===== src/rtl/spi_slave_bridge_p_if.sv =====
// Word-level interface between the SPI slave bridge (master modport) and the register decoder (slave modport).
// With SPI_BRIDGE_OVERRUN_EN defined it also carries word_ack and overrun.
interface spi_slave_bridge_p_if #(
    parameter int DATA_W = 8
);
    logic              word_sync;
    logic [DATA_W-1:0] data_in;
    logic [DATA_W-1:0] data_out;
    logic              tx_req;
    logic              frame_abort;
`ifdef SPI_BRIDGE_OVERRUN_EN
    logic              word_ack;
    logic              overrun;

    modport master (
        output word_sync, data_in, tx_req, frame_abort, overrun,
        input  data_out, word_ack
    );
    modport slave (
        input  word_sync, data_in, tx_req, frame_abort, overrun,
        output data_out, word_ack
    );
`else
    modport master (
        output word_sync, data_in, tx_req, frame_abort,
        input  data_out
    );
    modport slave (
        input  word_sync, data_in, tx_req, frame_abort,
        output data_out
    );
`endif
endinterface


===== src/rtl/spi_slave_bridge_p.sv =====
// Parametrised SPI slave bridge: all four SPI modes, any word width 2..32, either bit order, clk-domain strobes.
// Optional overrun tracking is enabled with `define SPI_BRIDGE_OVERRUN_EN.
module spi_slave_bridge_p #(
    parameter int DATA_W      = 8,
    parameter int CPOL        = 0,
    parameter int CPHA        = 0,
    parameter int MSB_FIRST   = 1,
    parameter int SYNC_STAGES = 2
) (
    input  logic                 clk,
    input  logic                 rst_n,
    input  logic                 sclk,
    input  logic                 cs_n,
    input  logic                 mosi,
    output logic                 miso,
    output logic                 miso_oe,
    spi_slave_bridge_p_if.master bus
);
    localparam int              CNT_W     = $clog2(DATA_W);
    localparam logic [CNT_W-1:0] CNT_LAST = CNT_W'(DATA_W - 1);
    localparam logic [CNT_W-1:0] CNT_ONE  = CNT_W'(1);
    localparam logic [CNT_W-1:0] CNT_ZERO = CNT_W'(0);
    localparam logic            IDLE_LVL  = (CPOL != 0) ? 1'b1 : 1'b0;
    localparam int              FIRST_IDX = (MSB_FIRST != 0) ? DATA_W - 1 : 0;

    typedef enum logic {
        IDLE   = 1'b0,
        ACTIVE = 1'b1
    } state_t;

    // One extra flop beyond the synchroniser depth holds the previous synced level for edge detection.
    logic [SYNC_STAGES:0]   sclk_sync_q;
    logic [SYNC_STAGES:0]   cs_sync_q;
    logic [SYNC_STAGES-1:0] mosi_sync_q;

    state_t            state_q;
    logic [CNT_W-1:0]  bit_cnt_q;
    logic [DATA_W-1:0] rx_shift_q;
    logic [DATA_W-1:0] rx_shift_d;
    logic [DATA_W-1:0] tx_word_q;
    logic [DATA_W-1:0] data_in_q;
    logic              miso_q;
    logic              miso_oe_q;
    logic              word_sync_q;
    logic              tx_req_q;
    logic              frame_abort_q;

    logic sclk_now_s;
    logic sclk_prev_s;
    logic lead_s;
    logic trail_s;
    logic sample_s;
    logic shift_s;
    logic cs_fall_s;
    logic cs_rise_s;
    logic mosi_s;
    logic word_done_s;

    function automatic logic [CNT_W-1:0] bit_index(input logic [CNT_W-1:0] cnt);
        if (MSB_FIRST != 0) begin
            bit_index = CNT_LAST - cnt;
        end else begin
            bit_index = cnt;
        end
    endfunction

    // Synchronise the asynchronous SPI pins into clk.
    always_ff @(posedge clk or negedge rst_n) begin
        if (!rst_n) begin
            sclk_sync_q <= {(SYNC_STAGES+1){IDLE_LVL}};
            cs_sync_q   <= {(SYNC_STAGES+1){1'b1}};
            mosi_sync_q <= {SYNC_STAGES{1'b0}};
        end else begin
            sclk_sync_q <= {sclk_sync_q[SYNC_STAGES-1:0], sclk};
            cs_sync_q   <= {cs_sync_q[SYNC_STAGES-1:0], cs_n};
            mosi_sync_q <= {mosi_sync_q[SYNC_STAGES-2:0], mosi};
        end
    end

    assign sclk_now_s  = sclk_sync_q[SYNC_STAGES-1];
    assign sclk_prev_s = sclk_sync_q[SYNC_STAGES];
    assign lead_s      = (sclk_prev_s == IDLE_LVL) && (sclk_now_s != IDLE_LVL);
    assign trail_s     = (sclk_prev_s != IDLE_LVL) && (sclk_now_s == IDLE_LVL);
    assign sample_s    = (CPHA != 0) ? trail_s : lead_s;
    assign shift_s     = (CPHA != 0) ? lead_s : trail_s;
    assign cs_fall_s   = cs_sync_q[SYNC_STAGES] && !cs_sync_q[SYNC_STAGES-1];
    assign cs_rise_s   = !cs_sync_q[SYNC_STAGES] && cs_sync_q[SYNC_STAGES-1];
    assign mosi_s      = mosi_sync_q[SYNC_STAGES-1];
    assign word_done_s = (state_q == ACTIVE) && sample_s && (bit_cnt_q == CNT_LAST);

    // Receive shifter next value for the current sample edge.
    always_comb begin
        rx_shift_d = rx_shift_q;
        if (MSB_FIRST != 0) begin
            rx_shift_d = {rx_shift_q[DATA_W-2:0], mosi_s};
        end else begin
            rx_shift_d = {mosi_s, rx_shift_q[DATA_W-1:1]};
        end
    end

    // Frame control FSM with all registered outputs.
    always_ff @(posedge clk or negedge rst_n) begin
        if (!rst_n) begin
            state_q       <= IDLE;
            bit_cnt_q     <= CNT_ZERO;
            rx_shift_q    <= {DATA_W{1'b0}};
            tx_word_q     <= {DATA_W{1'b0}};
            data_in_q     <= {DATA_W{1'b0}};
            miso_q        <= 1'b0;
            miso_oe_q     <= 1'b0;
            word_sync_q   <= 1'b0;
            tx_req_q      <= 1'b0;
            frame_abort_q <= 1'b0;
        end else begin
            word_sync_q   <= 1'b0;
            tx_req_q      <= 1'b0;
            frame_abort_q <= 1'b0;
            case (state_q)
                IDLE: begin
                    if (cs_fall_s) begin
                        state_q   <= ACTIVE;
                        bit_cnt_q <= CNT_ZERO;
                        miso_oe_q <= 1'b1;
                        tx_req_q  <= 1'b1;
                        tx_word_q <= bus.data_out;
                        miso_q    <= (CPHA == 0) ? bus.data_out[FIRST_IDX] : 1'b0;
                    end
                end
                ACTIVE: begin
                    if (sample_s) begin
                        rx_shift_q <= rx_shift_d;
                        if (bit_cnt_q == CNT_LAST) begin
                            data_in_q   <= rx_shift_d;
                            word_sync_q <= 1'b1;
                            bit_cnt_q   <= CNT_ZERO;
                            tx_req_q    <= 1'b1;
                            tx_word_q   <= bus.data_out;
                            // In CPHA=0 the next word's first bit has no shift edge of its own.
                            if (CPHA == 0) begin
                                miso_q <= bus.data_out[FIRST_IDX];
                            end
                        end else begin
                            bit_cnt_q <= bit_cnt_q + CNT_ONE;
                        end
                    end else if (shift_s) begin
                        if (!((CPHA == 0) && (bit_cnt_q == CNT_ZERO))) begin
                            miso_q <= tx_word_q[bit_index(bit_cnt_q)];
                        end
                    end
                    if (cs_rise_s) begin
                        state_q       <= IDLE;
                        bit_cnt_q     <= CNT_ZERO;
                        miso_oe_q     <= 1'b0;
                        miso_q        <= 1'b0;
                        frame_abort_q <= (bit_cnt_q != CNT_ZERO) && !word_done_s;
                    end
                end
                default: begin
                    state_q <= IDLE;
                end
            endcase
        end
    end

`ifdef SPI_BRIDGE_OVERRUN_EN
    logic pending_q;
    logic overrun_q;

    // A completed word that arrives before the previous one was acknowledged flags a sticky overrun.
    always_ff @(posedge clk or negedge rst_n) begin
        if (!rst_n) begin
            pending_q <= 1'b0;
            overrun_q <= 1'b0;
        end else begin
            if (word_done_s) begin
                pending_q <= 1'b1;
            end else if (bus.word_ack) begin
                pending_q <= 1'b0;
            end
            if (word_done_s && pending_q && !bus.word_ack) begin
                overrun_q <= 1'b1;
            end else if (bus.word_ack) begin
                overrun_q <= 1'b0;
            end
        end
    end

    assign bus.overrun = overrun_q;
`endif

    assign miso            = miso_q;
    assign miso_oe         = miso_oe_q;
    assign bus.word_sync   = word_sync_q;
    assign bus.data_in     = data_in_q;
    assign bus.tx_req      = tx_req_q;
    assign bus.frame_abort = frame_abort_q;

endmodule


===== src/flat_wrapper.sv =====
// flat-port wrapper written by rule: the top's interface ports become plain ports
module spi_slave_bridge_p_flat 
#(
    parameter int DATA_W      = 8,
    parameter int CPOL        = 0,
    parameter int CPHA        = 0,
    parameter int MSB_FIRST   = 1,
    parameter int SYNC_STAGES = 2
)
  (clk, rst_n, sclk, cs_n, mosi, miso, miso_oe, bus_word_sync, bus_data_in, bus_tx_req, bus_frame_abort, bus_data_out);
  spi_slave_bridge_p_if #(.DATA_W(DATA_W)) bus_i ();
  input  logic clk;
  input  logic rst_n;
  input  logic sclk;
  input  logic cs_n;
  input  logic mosi;
  output logic miso;
  output logic miso_oe;
  output wire logic [$bits(bus_i.word_sync)-1:0] bus_word_sync;
  output wire logic [$bits(bus_i.data_in)-1:0] bus_data_in;
  output wire logic [$bits(bus_i.tx_req)-1:0] bus_tx_req;
  output wire logic [$bits(bus_i.frame_abort)-1:0] bus_frame_abort;
  input wire logic [$bits(bus_i.data_out)-1:0] bus_data_out;
  assign bus_word_sync = bus_i.word_sync;
  assign bus_data_in = bus_i.data_in;
  assign bus_tx_req = bus_i.tx_req;
  assign bus_frame_abort = bus_i.frame_abort;
  assign bus_i.data_out = bus_data_out;
  spi_slave_bridge_p #(.DATA_W(DATA_W), .CPOL(CPOL), .CPHA(CPHA), .MSB_FIRST(MSB_FIRST), .SYNC_STAGES(SYNC_STAGES)) u_core (.clk(clk), .rst_n(rst_n), .sclk(sclk), .cs_n(cs_n), .mosi(mosi), .miso(miso), .miso_oe(miso_oe), .bus(bus_i));
endmodule

===== config.mk =====
export PLATFORM = asap7
export DESIGN_NAME = spi_slave_bridge_p_flat
export DESIGN_NICKNAME = d
export VERILOG_FILES = /design/src/rtl/spi_slave_bridge_p_if.sv /design/src/rtl/spi_slave_bridge_p.sv /design/src/flat_wrapper.sv
export SDC_FILE = /design/constraint.sdc
export NUM_CORES = 1
export LEC_CHECK = 0
export ABC_AREA = 1
export BUFFER_PORTS_ARGS = -buffer_cell BUFx2_ASAP7_75t_R
export CORE_ASPECT_RATIO = 0.7
export CORE_UTILIZATION = 40
export CORNER = BC
export DETAILED_ROUTE_END_ITERATION = 10
export PLACE_DENSITY = 0.73
export REMOVE_ABC_BUFFERS = 1
export SLEW_MARGIN = 10
export SYNTH_ARGS = -nofsm -noshare
export SYNTH_HDL_FRONTEND = slang
export SYNTH_SLANG_ARGS = --single-unit

===== constraint.sdc =====
# times in ps, capacitances in fF
create_clock -name clk -period 180 [get_ports clk]
set_clock_uncertainty 15 [all_clocks]
set_input_delay 9 -clock clk [delete_from_list [all_inputs] [get_ports clk]]
set_output_delay 9 -clock clk [all_outputs]
set_load 2 [all_outputs]

# After elaboration in Yosys (flattened, before gate mapping)
# Index checks and enable logic that the tools add are counted.
# op_classes
eq_ne	9
reduce_logical	18
add_sub_neg	2
n_mux	30
bitwise	3
n_lt_le_gt_ge	1
# op_table
cell	n
two-way mux 8 bit	3
two-way mux 1 bit	16
one-hot mux 8 bit (2 select lines)	1
two-way mux 3 bit	4
inequality test 4 bit, second input constant	3
one-hot mux 1 bit (2 select lines)	4
logical AND 1 bit	7
inequality test 2 bit, second input constant	3
one-hot mux 3 bit (2 select lines)	1
AND reduction 2 bit	3
AND reduction 3 bit	2
< comparator 3 x 4 -> 1 bit, second input constant	1
AND reduction 4 bit	1
adder 3 x 1 -> 3 bit, second input constant	1
binary-select mux 1 bit (select 3 bit)	1
equality test 3 bit, second input constant	1
logical NOT 1 bit	3
logical NOT 3 bit	1
inequality test 3 bit, second input constant	1
inverter 1 bit	3
nonzero test 3 bit	1
subtractor 3 bit, first input constant	1
inequality test 2 x 1 -> 1 bit, second input constant	1
# word_totals
word_cells	76
inputBits	13
register_bits	40

# Depth between registers and ports, before layout
# Gate-level depths: netlist of run 1.
# depth
depth_word	8
mapped_depth	9

# Worst setup path before layout of run 1
# Ideal clock, no wire load.
# synth_path
path_type	register to register
start	reg u_core.bit_cnt_q[2]
end	reg u_core.tx_word_q[6]
setup_slack_ps	-23.8
t_arrival_ps	174.2
t_required_ps	150.4
path_buffers	1
path_stages_with_launch	9
path_cell_list	DFFASRHQNx1 -> INVx1 -> NAND2x2 -> NOR2x2 -> NOR2x2 -> INVx4 -> BUFx12f -> NOR2x2 -> AO21x2
# synth_between
elab_chain_cells	3
# synth_lines
element	line_no	rtl
start, declared	spi_slave_bridge_p.sv:37	logic [CNT_W-1:0] bit_cnt_q;
start signal, assigned	spi_slave_bridge_p.sv:143	bit_cnt_q <= bit_cnt_q + CNT_ONE;
equality test 3 bit	spi_slave_bridge_p.sv:132	if (bit_cnt_q == CNT_LAST) begin
inequality test 2 bit (no line)	-	
AND reduction 3 bit (no line)	-	
end signal, assigned	spi_slave_bridge_p.sv:107	tx_word_q <= {DATA_W{1'b0}};
end signal, assigned	spi_slave_bridge_p.sv:125	tx_word_q <= bus.data_out;
end signal, assigned	spi_slave_bridge_p.sv:137	tx_word_q <= bus.data_out;
end, declared	spi_slave_bridge_p.sv:40	logic [DATA_W-1:0] tx_word_q;
# Every way passes these cells.
# A chain may end at the register's enable or synchronous reset.

# Final worst setup path of run 1
# layout_path
start	reg u_core.bit_cnt_q[0]
end	reg u_core.data_in_q[7], in the netlist u_core.bus.data_in[7]
# layout_between
elab_chain_cells	2
# layout_lines
element	line_no	rtl
equality test 3 bit	spi_slave_bridge_p.sv:132	
AND reduction 3 bit (no line)	-	
end signal, assigned	spi_slave_bridge_p.sv:108	data_in_q <= {DATA_W{1'b0}};
end signal, assigned	spi_slave_bridge_p.sv:133	data_in_q <= rx_shift_d;
end, declared	spi_slave_bridge_p.sv:41	logic [DATA_W-1:0] data_in_q;
# Every way passes these cells.

==> results.toml, run 1 <==
[run_status]
status = "finished, final reports clean"

[grt]
busiest_layer = "M2"
overflow = 0
grt.m2_usage_pct = 13.54
use_m3_pct = 11.12
grtUsagem4_pct = 2.384
grt_max_degree = 27
grt_usage_pct = 5.920
grt_pass1_vias = 1823
grt_pass1_wl_um = 796

[route]
wl_m3_um = 218
wl_m4_um = 45
vias = 1975
drt-m2-wl_um = 196
post_drt_wl_per_cell_um = 1.293
wl_um = 476
drc_errors = 0
drt-vias-per-instance = 5.367
drt_iter0_markers = 52
dr.pass1.iters = 3
antenna_left = 0

[timing]
slew_violations = 0
fin_crit_sh_pct = 99.02
holdWs_ps = 3.478
fmax_mhz = 5610
setup_violations = 0
post-route-min-period_ps = 178.2
slew_headroom_pct = 71.27
hold_viol_final = 0
totalNegativeSetupSlack_ps = 0
worst_slack_ps = 1.762
rsz0062_at_grt = "true"
worstMarginPinSlew_ps = 91.94

[setup_path]
cp-start-kind = "flip-flop"
cp_top_family = "simple AND/OR/NAND/NOR gates"
critPathMaxFanout = 16
crit_top_cell = "NOR2x2"
worst_ep_arrival_time_ps = 191
required_ps = 193
path_cells = "NOR2x2 > NAND2x2 > NOR2x2 > BUFx6f > NAND2x1 > OA21x2"
endpoint_kind = "flip-flop"
worstSetupPathType = "flip-flop to flip-flop"
slowest_stage = "DFFASRHQNx1"
critPathBufInv = 1
cp_slowest_stage_delay_ps = 55

[clock_network]
clock_latency_ps = 39
htreeDepth = 2
cts_buffers = 5
clockBufferDepth = 2
cts.sink_count = 40
cts_tree = "built"
root_buffer = "BUFx2"
clk_pin_slew_ps = 26

[die]
placementRows = 25
dieArea_sq_um = 107.2
io_pins = 26
die_h_um = 8.966
coreArea_sq_um = 66.70
initial_utilization_pct = 41.57
die_w_um = 11.95

[power_and_ir_drop]
p_per_area_mw_per_mm2 = 19970
p_total_uw = 767.8
ir_worst_vdd_v = 0.005046
power.leakage_nw = 18.20

[synthesis]
async_flop_share_pct = 100.0
ys.flop_type = "DFFASRHQNx1"
ys_types = 25
syn_avg_cell_area_sq_um = 0.1532
yosys_register_bits = 40
synthCells = 181
yosysWarningCount = 1
ys_seq_area_share_pct = 54.68
syn-cell-area_sq_um = 27.73

[finish]
drive_gt1_share_pct = 38.99
multi_input_area_sq_um = 10.24
final_cell_mix = "81 x BUFx2, 40 x DFFASRHQNx1, 40 x TIEHIx1"
seqCellArea_sq_um = 15.16
n_antenna_cell = 0
final_cells = 368
final_common_cell = "BUFx2"
area_growth_pct = 38.64
nets = 330
fillers = 351

[placed_design]
placed_cells = 301
gp_congestion = 0.5355
io_buffers = 25
pre_cts_ws_ps = -4.795
dp_hpwl_um = 330.4

[min_path]
hold_path.class = "primary input to flip-flop"

[job]
maxCapViolCount = 0
==> state kept, by name (all words and copies together) (netlist names) <==
name                    flops
u_core.bus.word_sync        1
u_core.sclk_sync_q          3
u_core.bit_cnt_q            3
u_core.rx_shift_q           7
u_core.mosi_sync_q          2
u_core.miso_oe              1
u_core.bus.frame_abort      1
u_core.bus.tx_req           1
u_core.tx_word_q            8
u_core.bus.data_in          8
u_core.miso                 1
u_core.cs_sync_q            3
u_core.state_q              1
==> power breakdown <==
part	total [mW]	switching, mW	internal [mW]
Combinational	0.235	0.122	0.113
Sequential	0.337	0.0338	0.303
Clock	0.196	0.110	0.0853
Total	0.768	0.266	0.501
==> worst min-delay path: stages <==
cell    delay [ps]
BUFx2           10
BUFx2           12
BUFx2           12
BUFx2           12
AO21x2          16
==> synthesized netlist by cell type, types with 3 or more instances <==
library cell | n | area share, %
AND2x2 | 3 | 0.95
AND3x1 | 4 | 1.3
AO21x1 | 26 | 8.2
AOI21x1 | 5 | 2.1
BUFx6f | 3 | 1.6
DFFASRHQNx1 | 40 | 55
INVx1 | 32 | 5.0
NAND2x1 | 6 | 1.9
NAND3x1 | 3 | 1.7
NOR2x1 | 27 | 8.5
NOR2x2 | 4 | 2.1
OA21x2 | 4 | 1.5
OAI21x1 | 12 | 5.0
==> final cells by class <==
cell class              count  share of cell area (%)
inverters                  35                   4.285
well taps                  50                   3.792
repair inverters            1                  0.1517
clock inverters             1                  0.1896
tie cells                  40                   4.551
clock buffers               7                   1.744
repair buffers             95                   19.23
flip-flops and latches     40                   39.44
multi-input cells          99                   26.62
==> final timing paths <==
check / from / to / slack, ps / cells after the start
worst max-delay path: u_core.bit_cnt_q[0]$_DFFE_PN0P_ / u_core.bus.data_in[7]$_DFFE_PN0P_ / 2 / 6
worst min-delay path: bus_data_out[6] / u_core.tx_word_q[6]$_DFFE_PN0P_ / 3 / 5
worst max register to register: u_core.bit_cnt_q[0]$_DFFE_PN0P_ / u_core.bus.data_in[7]$_DFFE_PN0P_ / 2 / 6
worst min register to register: u_core.sclk_sync_q[0]$_DFF_PN0_ / u_core.sclk_sync_q[1]$_DFF_PN0_ / 16 / 1
max in group asynchronous: rst_n / u_core.cs_sync_q[0]$_DFF_PN1_ / 92 / 5
min in group asynchronous: rst_n / u_core.bus.frame_abort$_DFF_PN0_ / 7 / 6
==> per-stage QoR <==
stage	util [%]	instance area (sq um)
2_1_floorplan	-	28.58
3_3_place_gp	49.51	33.02
3_5_place_dp	49.51	33.02
4_1_cts	56.33	37.57
5_1_grt	57.64	38.45
6_report	57.64	38.45
==> repair_timing <==
| item | CTS | global route |
|---|---|---|
| setup buffers | 2 | 6 |
| setup endpoints to repair | 23 | 15 |
| hold buffers | 49 | 1 |
| pin swaps | 0 | 4 |
| cloned | 0 | 1 |
| gates resized for setup | 0 | 4 |
| hold endpoints to repair | 38 | 1 |
==> logic make-up (layout without fill, tap and decap cells) <==
family                 Yosys count  count (layout)  share of synthesized area [%]
buffers and inverters           41             139                          8.938
and+or+nand+nor                 50              50                          18.61
DFF                             40              40                          54.68
AOI/OAI and AO/OA               49              49                          17.61
other                            1              40                         0.1577
==> per-layer routing <==
metal / up-vias / share of wire (%)
M1: 789 / -
M2: 1071 / 41
M3: 98 / 46
M4: 17 / 9.5
M5: 0 / 3.4
M6: 0 / 0
M7: - / 0
No activity file was read; power rests on OpenSTA's default activity.
==> run 2: changes to the inputs <==
--- a/config.mk
+++ b/config.mk
@@ -12,7 +12,6 @@
 export CORNER = BC
 export DETAILED_ROUTE_END_ITERATION = 10
 export PLACE_DENSITY = 0.73
-export REMOVE_ABC_BUFFERS = 1
 export SLEW_MARGIN = 10
 export SYNTH_ARGS = -nofsm -noshare
 export SYNTH_HDL_FRONTEND = slang
==> constraint.sdc (replaced) <==
# times in ps, capacitances in fF
create_clock -name clk -period 180 [get_ports clk]
set_clock_uncertainty 15 [all_clocks]
set_input_delay 9 -clock clk [delete_from_list [all_inputs] [get_ports clk]]
set_output_delay 9 -clock clk [all_outputs]
set_load 10 [all_outputs]
==> results.toml, run 2 (same netlist as run 1, synthesis figures left out) <==
[setup_path]
endpoint_kind = "flip-flop"
required_ps = 191
cp-start-kind = "flip-flop"
reg2reg_depth = 7
reg2reg_to = "u_core.bit_cnt_q[1]$_DFFE_PN0P_"
critPathMaxFanout = 4
worst_ep_arrival_time_ps = 187
r2r_start = "u_core.sclk_sync_q[1]$_DFF_PN0_"
worstSetupPathType = "flip-flop to flip-flop"
reg2reg_slack_ps = 4

[clock_network]
root_buffer = "BUFx2"
cts.sink_count = 40
cts_buffers = 5
clock_latency_ps = 39
htreeDepth = 2
cts_tree = "built"
clk_pin_slew_ps = 25
clockBufferDepth = 2

[route]
wl_m3_um = 222
wl_um = 472
drt-vias-per-instance = 5.337
drc_errors = 0
dr.pass1.iters = 3
wl_m4_um = 39
antenna_left = 0
drt_iter0_markers = 44
vias = 1948
drt-m2-wl_um = 195
post_drt_wl_per_cell_um = 1.293

[timing]
worst_slack_ps = 3.957
fin_crit_sh_pct = 97.80
slew_headroom_pct = 69.63
fmax_mhz = 5680
post-route-min-period_ps = 176.0
slew_violations = 0
worstMarginPinSlew_ps = 97.19
totalNegativeSetupSlack_ps = 0
setup_violations = 0
hold_viol_final = 0

[finish]
area_growth_pct = 37.44
drive_gt1_share_pct = 38.41
post-route-util_pct = 57.14
n_antenna_cell = 0
finalInstanceArea_sq_um = 38.11
final_common_cell = "BUFx2"
final_cell_mix = "81 x BUFx2, 40 x DFFASRHQNx1, 40 x TIEHIx1"
nets = 328

[grt]
grt_pass1_vias = 1789
overflow = 0
grt_pass1_wl_um = 787
grt_usage_pct = 5.783
grt_max_degree = 29

[die]
die_w_um = 11.95
placementRows = 25
die_h_um = 8.966
io_pins = 26
dieArea_sq_um = 107.2
coreArea_sq_um = 66.70
initial_utilization_pct = 41.57

[run_status]
status = "finished, final reports clean"

[job]
maxCapViolCount = 0

[power_and_ir_drop]
power.leakage_nw = 18.06
ir_worst_vdd_v = 0.005628
p_per_area_mw_per_mm2 = 20250

[placed_design]
io_buffers = 25
pre_cts_ws_ps = 4.323
placed_cell_area_sq_um = 33.13
gp_congestion = 0.5156
dp_hpwl_um = 320.8

[min_path]
worstHoldStart = "bus_data_out[6]"
whs_path_depth = 5
hold_path.class = "primary input to flip-flop"
hold_end = "u_core.tx_word_q[6]$_DFFE_PN0P_"
[run 2: cell types whose count changed in the layout (fill, tap and decap cells not counted)]
cell | before | now
INVx3 | 1 | 0
INVx5 | 1 | 2
INVx2 | 2 | 4
INVx1 | 32 | 30
INVx4 | 1 | 0
NAND2x1 | 5 | 6
NOR3x1 | 0 | 1
NAND2x2 | 2 | 1
NOR3x2 | 1 | 0
BUFx3 | 17 | 14
BUFx6f | 3 | 4
[run 2: critical path: stages, from the launching register on]
cell         delay [ps]
DFFASRHQNx1          49
INVx2                15
NAND3x2              19
BUFx6f               16
OAI21x1              12
BUFx3                18
NOR2x1                7
AO21x1               12
[run 2: per-layer routing]
layer	share of wire (%)	vias to the layer above	GRT usage, %
M7	0	-	0
M6	0	0	0
M5	3.2	0	2.098
M2	41	1062	13.93
M4	8.3	17	1.884
M1	-	785	-
M3	47	84	10.58
[run 2: layout make-up]
class | count | area, sq um
Fill cell | 355 | 28.59
Sequential cell | 40 | 15.16
Multi-Input combinational cell | 99 | 10.05
Timing Repair Buffer | 93 | 7.275
Tie cell | 40 | 1.750
Inverter | 35 | 1.691
Tap cell | 50 | 1.458
Clock buffer | 7 | 0.6707
Timing Repair inverter | 1 | 0.05832
[run 2: repair_timing]
item | in CTS | in global routing
setup endpoints to repair | 0 | 10
hold buffers | 49 | 1
setup buffers | 0 | 6
hold endpoints to repair | 40 | 1
gates resized for setup | 0 | 3
[run 2: worst max-delay path by stage]
stage                                          from                              end  slack (ps)
finish              u_core.sclk_sync_q[1]$_DFF_PN0_  u_core.bit_cnt_q[1]$_DFFE_PN0P_           4
global placement    u_core.bit_cnt_q[0]$_DFFE_PN0P_  u_core.tx_word_q[5]$_DFFE_PN0P_           7
CTS                 u_core.bit_cnt_q[0]$_DFFE_PN0P_  u_core.tx_word_q[5]$_DFFE_PN0P_         0.6
floorplan                  u_core.state_q$_DFF_PN0_  u_core.tx_word_q[6]$_DFFE_PN0P_         -16
global route        u_core.sclk_sync_q[1]$_DFF_PN0_  u_core.bit_cnt_q[1]$_DFFE_PN0P_          -2
detailed placement  u_core.bit_cnt_q[0]$_DFFE_PN0P_  u_core.tx_word_q[5]$_DFFE_PN0P_           4
[run 2: stage by stage]
step	total power, mW	cells	hold slack [ps]
2_1_floorplan	0.5285	220	-31.79
3_3_place_gp	0.5613	301	-4.900
3_5_place_dp	0.5639	301	-4.868
4_1_cts	0.7675	357	0.1209
5_1_grt	0.7999	365	2.532
6_report	0.7717	365	3.526
[run 2: power breakdown]
group          switching [mW]  internal, mW
Sequential             0.0334         0.303
Combinational           0.138         0.112
Clock                   0.103        0.0822
Total                   0.275         0.497
==> run 3: changes to the inputs <==
--- a/config.mk
+++ b/config.mk
@@ -5,8 +5,8 @@
 export SDC_FILE = /design/constraint.sdc
 export NUM_CORES = 1
 export LEC_CHECK = 0
-export ABC_AREA = 1
 export BUFFER_PORTS_ARGS = -buffer_cell BUFx2_ASAP7_75t_R
+export CAP_MARGIN = 20
 export CORE_ASPECT_RATIO = 0.7
 export CORE_UTILIZATION = 40
 export CORNER = BC
==> results.toml, run 3 <==
[timing]
fin_crit_sh_pct = 101.6
worstMarginPinSlew_ps = 79.55
fmax_mhz = 5469
slew_headroom_pct = 75.14
rsz0062_at_grt = "true"
post-route-min-period_ps = 182.8
hold_viol_final = 0
worst_slack_ps = -2.842
slew_violations = 0
setup_violations = 11

[route]
dr.pass1.iters = 3
wl_um = 479
antenna_left = 0
drt-vias-per-instance = 5.444
post_drt_wl_per_cell_um = 1.346
drt_iter0_markers = 23
wl_m3_um = 236
vias = 1938
drc_errors = 0
drt-m2-wl_um = 189
wl_m4_um = 36
top_layer = "M5"

[finish]
final_cell_mix = "81 x BUFx2, 40 x DFFASRHQNx1, 40 x TIEHIx1"
seqCellArea_sq_um = 15.16
final_common_cell = "BUFx2"
fillers = 351
multi_input_area_sq_um = 10.34
area_growth_pct = 37.16
post-route-util_pct = 57.11
nets = 318
drive_gt1_share_pct = 48.04
n_antenna_cell = 0

[setup_path]
required_ps = 191
cp-start-kind = "flip-flop"
cp_slowest_stage_delay_ps = 61
path_cells = "INVx4 > AND4x2 > OR2x6 > AO21x2"
worst_ep_arrival_time_ps = 194
cp_top_family = "flip-flops"
endpoint_kind = "flip-flop"
critPathMaxFanout = 9
critPathBufInv = 1
slowest_stage = "DFFASRHQNx1"
worstSetupPathType = "flip-flop to flip-flop"

[placed_design]
io_buffers = 25
dp_hpwl_um = 327.9
gp_congestion = 0.5243

[synthesis]
yosysTopAreaCell = "DFFASRHQNx1"
ys_types = 33
async_flop_share_pct = 100.0
synthCells = 171
ys_seq_area_share_pct = 54.59
syn_avg_cell_area_sq_um = 0.1624
netlist.area_leader.share_pct = 54.59
yosys_register_bits = 40
synth_area_leaders = "DFFASRHQNx1 55%, OA21x2 5.1%, AO21x1 4.4%"
syn-cell-area_sq_um = 27.78
synth.most_common_cell = "DFFASRHQNx1"
ys.flop_type = "DFFASRHQNx1"
yosysWarningCount = 1
synthTopCellsByCount = "40 x DFFASRHQNx1, 24 x INVx1, 14 x AO21x1, 14 x OA21x2, 12 x NAND2x1"

[job]
maxCapViolCount = 0

[die]
die_h_um = 8.971
initial_utilization_pct = 41.64
die_w_um = 11.96
coreArea_sq_um = 66.70
dieArea_sq_um = 107.3
io_pins = 26
placementRows = 25

[run_status]
violations = "negative setup slack"
status = "finished with violations"

[clock_network]
cts.sink_count = 40
clock_latency_ps = 39
cts_tree = "built"
root_buffer = "BUFx2"
cts_buffers = 5
clk_pin_slew_ps = 26
htreeDepth = 2
clockBufferDepth = 2

[power_and_ir_drop]
power.leakage_nw = 18.72
p_total_uw = 787.3
ir_worst_vdd_v = 0.007045
p_per_area_mw_per_mm2 = 20670

[grt]
overflow = 0
grt_max_degree = 24
grt_usage_pct = 5.975
grt_pass1_wl_um = 803
grt_pass1_vias = 1832

[min_path]
hold_path.class = "primary input to flip-flop"
==> run 3: cell count changes in the layout (fill, tap and decap cells not counted), moves of 3 or more <==
| cell | change |
|---|---|
| AND2x2 | +6 |
| AO21x1 | -12 |
| AOI21x1 | +4 |
| INVx1 | -9 |
| NAND2x1 | +6 |
| NOR2x1 | -16 |
| NOR2x2 | -3 |
| OA21x2 | +10 |
| OAI21x1 | -10 |
| OR2x2 | +4 |
==> run 3: cell families after synthesis <==
logic type                 share of synthesized area, %
and+or+nand+nor                                   16.22
buffers and inverters                             8.451
other                                            0.1575
adders and majority gates                        0.4724
AOI/OAI and AO/OA                                 20.10
DFF                                               54.59
==> run 3: where the power goes <==
part | switching (mW) | internal [mW]
registers | 0.0429 | 0.317
logic | 0.123 | 0.121
clock network | 0.111 | 0.0733
total | 0.277 | 0.510
==> run 3: metrics by stage <==
step           cells  hold slack [ps]  setup slack, ps  cell area [sq um]   TNS, ps
2_1_floorplan    210           -31.79           -22.36              29.57    -215.6
3_3_place_gp     292           -4.894         -0.05336              33.17  -0.05336
3_5_place_dp     292           -4.862           -3.714              33.17    -11.89
4_1_cts          356            2.020           -2.207              38.07    -2.207
5_1_grt          356            1.037           -5.286              38.10    -59.35
6_report         356            3.349           -2.842              38.10    -16.95
==> run 3: cell type report <==
cell class / count / area share, %
sequential: 40 / 39.80
multi-input combinational: 97 / 27.13
timing repair buffer: 95 / 19.56
tie: 40 / 4.592
tap: 50 / 3.827
inverter: 26 / 3.253
clock buffer: 7 / 1.607
clock inverter: 1 / 0.2296
==> run 3: worst register-to-register path, delay by kind of cell (launching register included) <==
family                 cells  stage delay [ps]
AO/OA/AOI/OAI              1               21
buffers and inverters      1               15
flip-flops                 1               61
AND/OR/NAND/NOR            2               58
==> run 3: path summary, 6_finish.rpt <==
check,end,slack [ps],cells past startpoint,start
max,u_core.tx_word_q[6]$_DFFE_PN0P_,-3,4,u_core.state_q$_DFF_PN0_
min,u_core.tx_word_q[7]$_DFFE_PN0P_,3,5,bus_data_out[7]
max reg2reg,u_core.tx_word_q[6]$_DFFE_PN0P_,-3,4,u_core.state_q$_DFF_PN0_
min reg2reg,u_core.sclk_sync_q[1]$_DFF_PN0_,13,1,u_core.sclk_sync_q[0]$_DFF_PN0_
max in group asynchronous,u_core.cs_sync_q[0]$_DFF_PN1_,100,5,rst_n
min in group asynchronous,u_core.rx_shift_q[0]$_DFFE_PN0P_,5,6,rst_n
==> run 3: what timing repair did <==
action / 4_1_cts / 5_1_grt
cloned: 1 / 0
hold buffers: 50 / 0
pin swaps: 5 / 3
endpoints found under the hold margin: 52 / 0
setup buffers: 5 / 0
gates resized for setup: 2 / 2
endpoints found under the setup margin: 17 / 19
==> run 3: per-layer routing <==
| layer | vias to the layer above | GRT usage, % |
|---|---|---|
| M7 | - | 0 |
| M6 | 0 | 0 |
| M5 | 0 | 2.220 |
| M4 | 17 | 2.038 |
| M3 | 88 | 11.51 |
| M2 | 1053 | 13.57 |
| M1 | 780 | - |
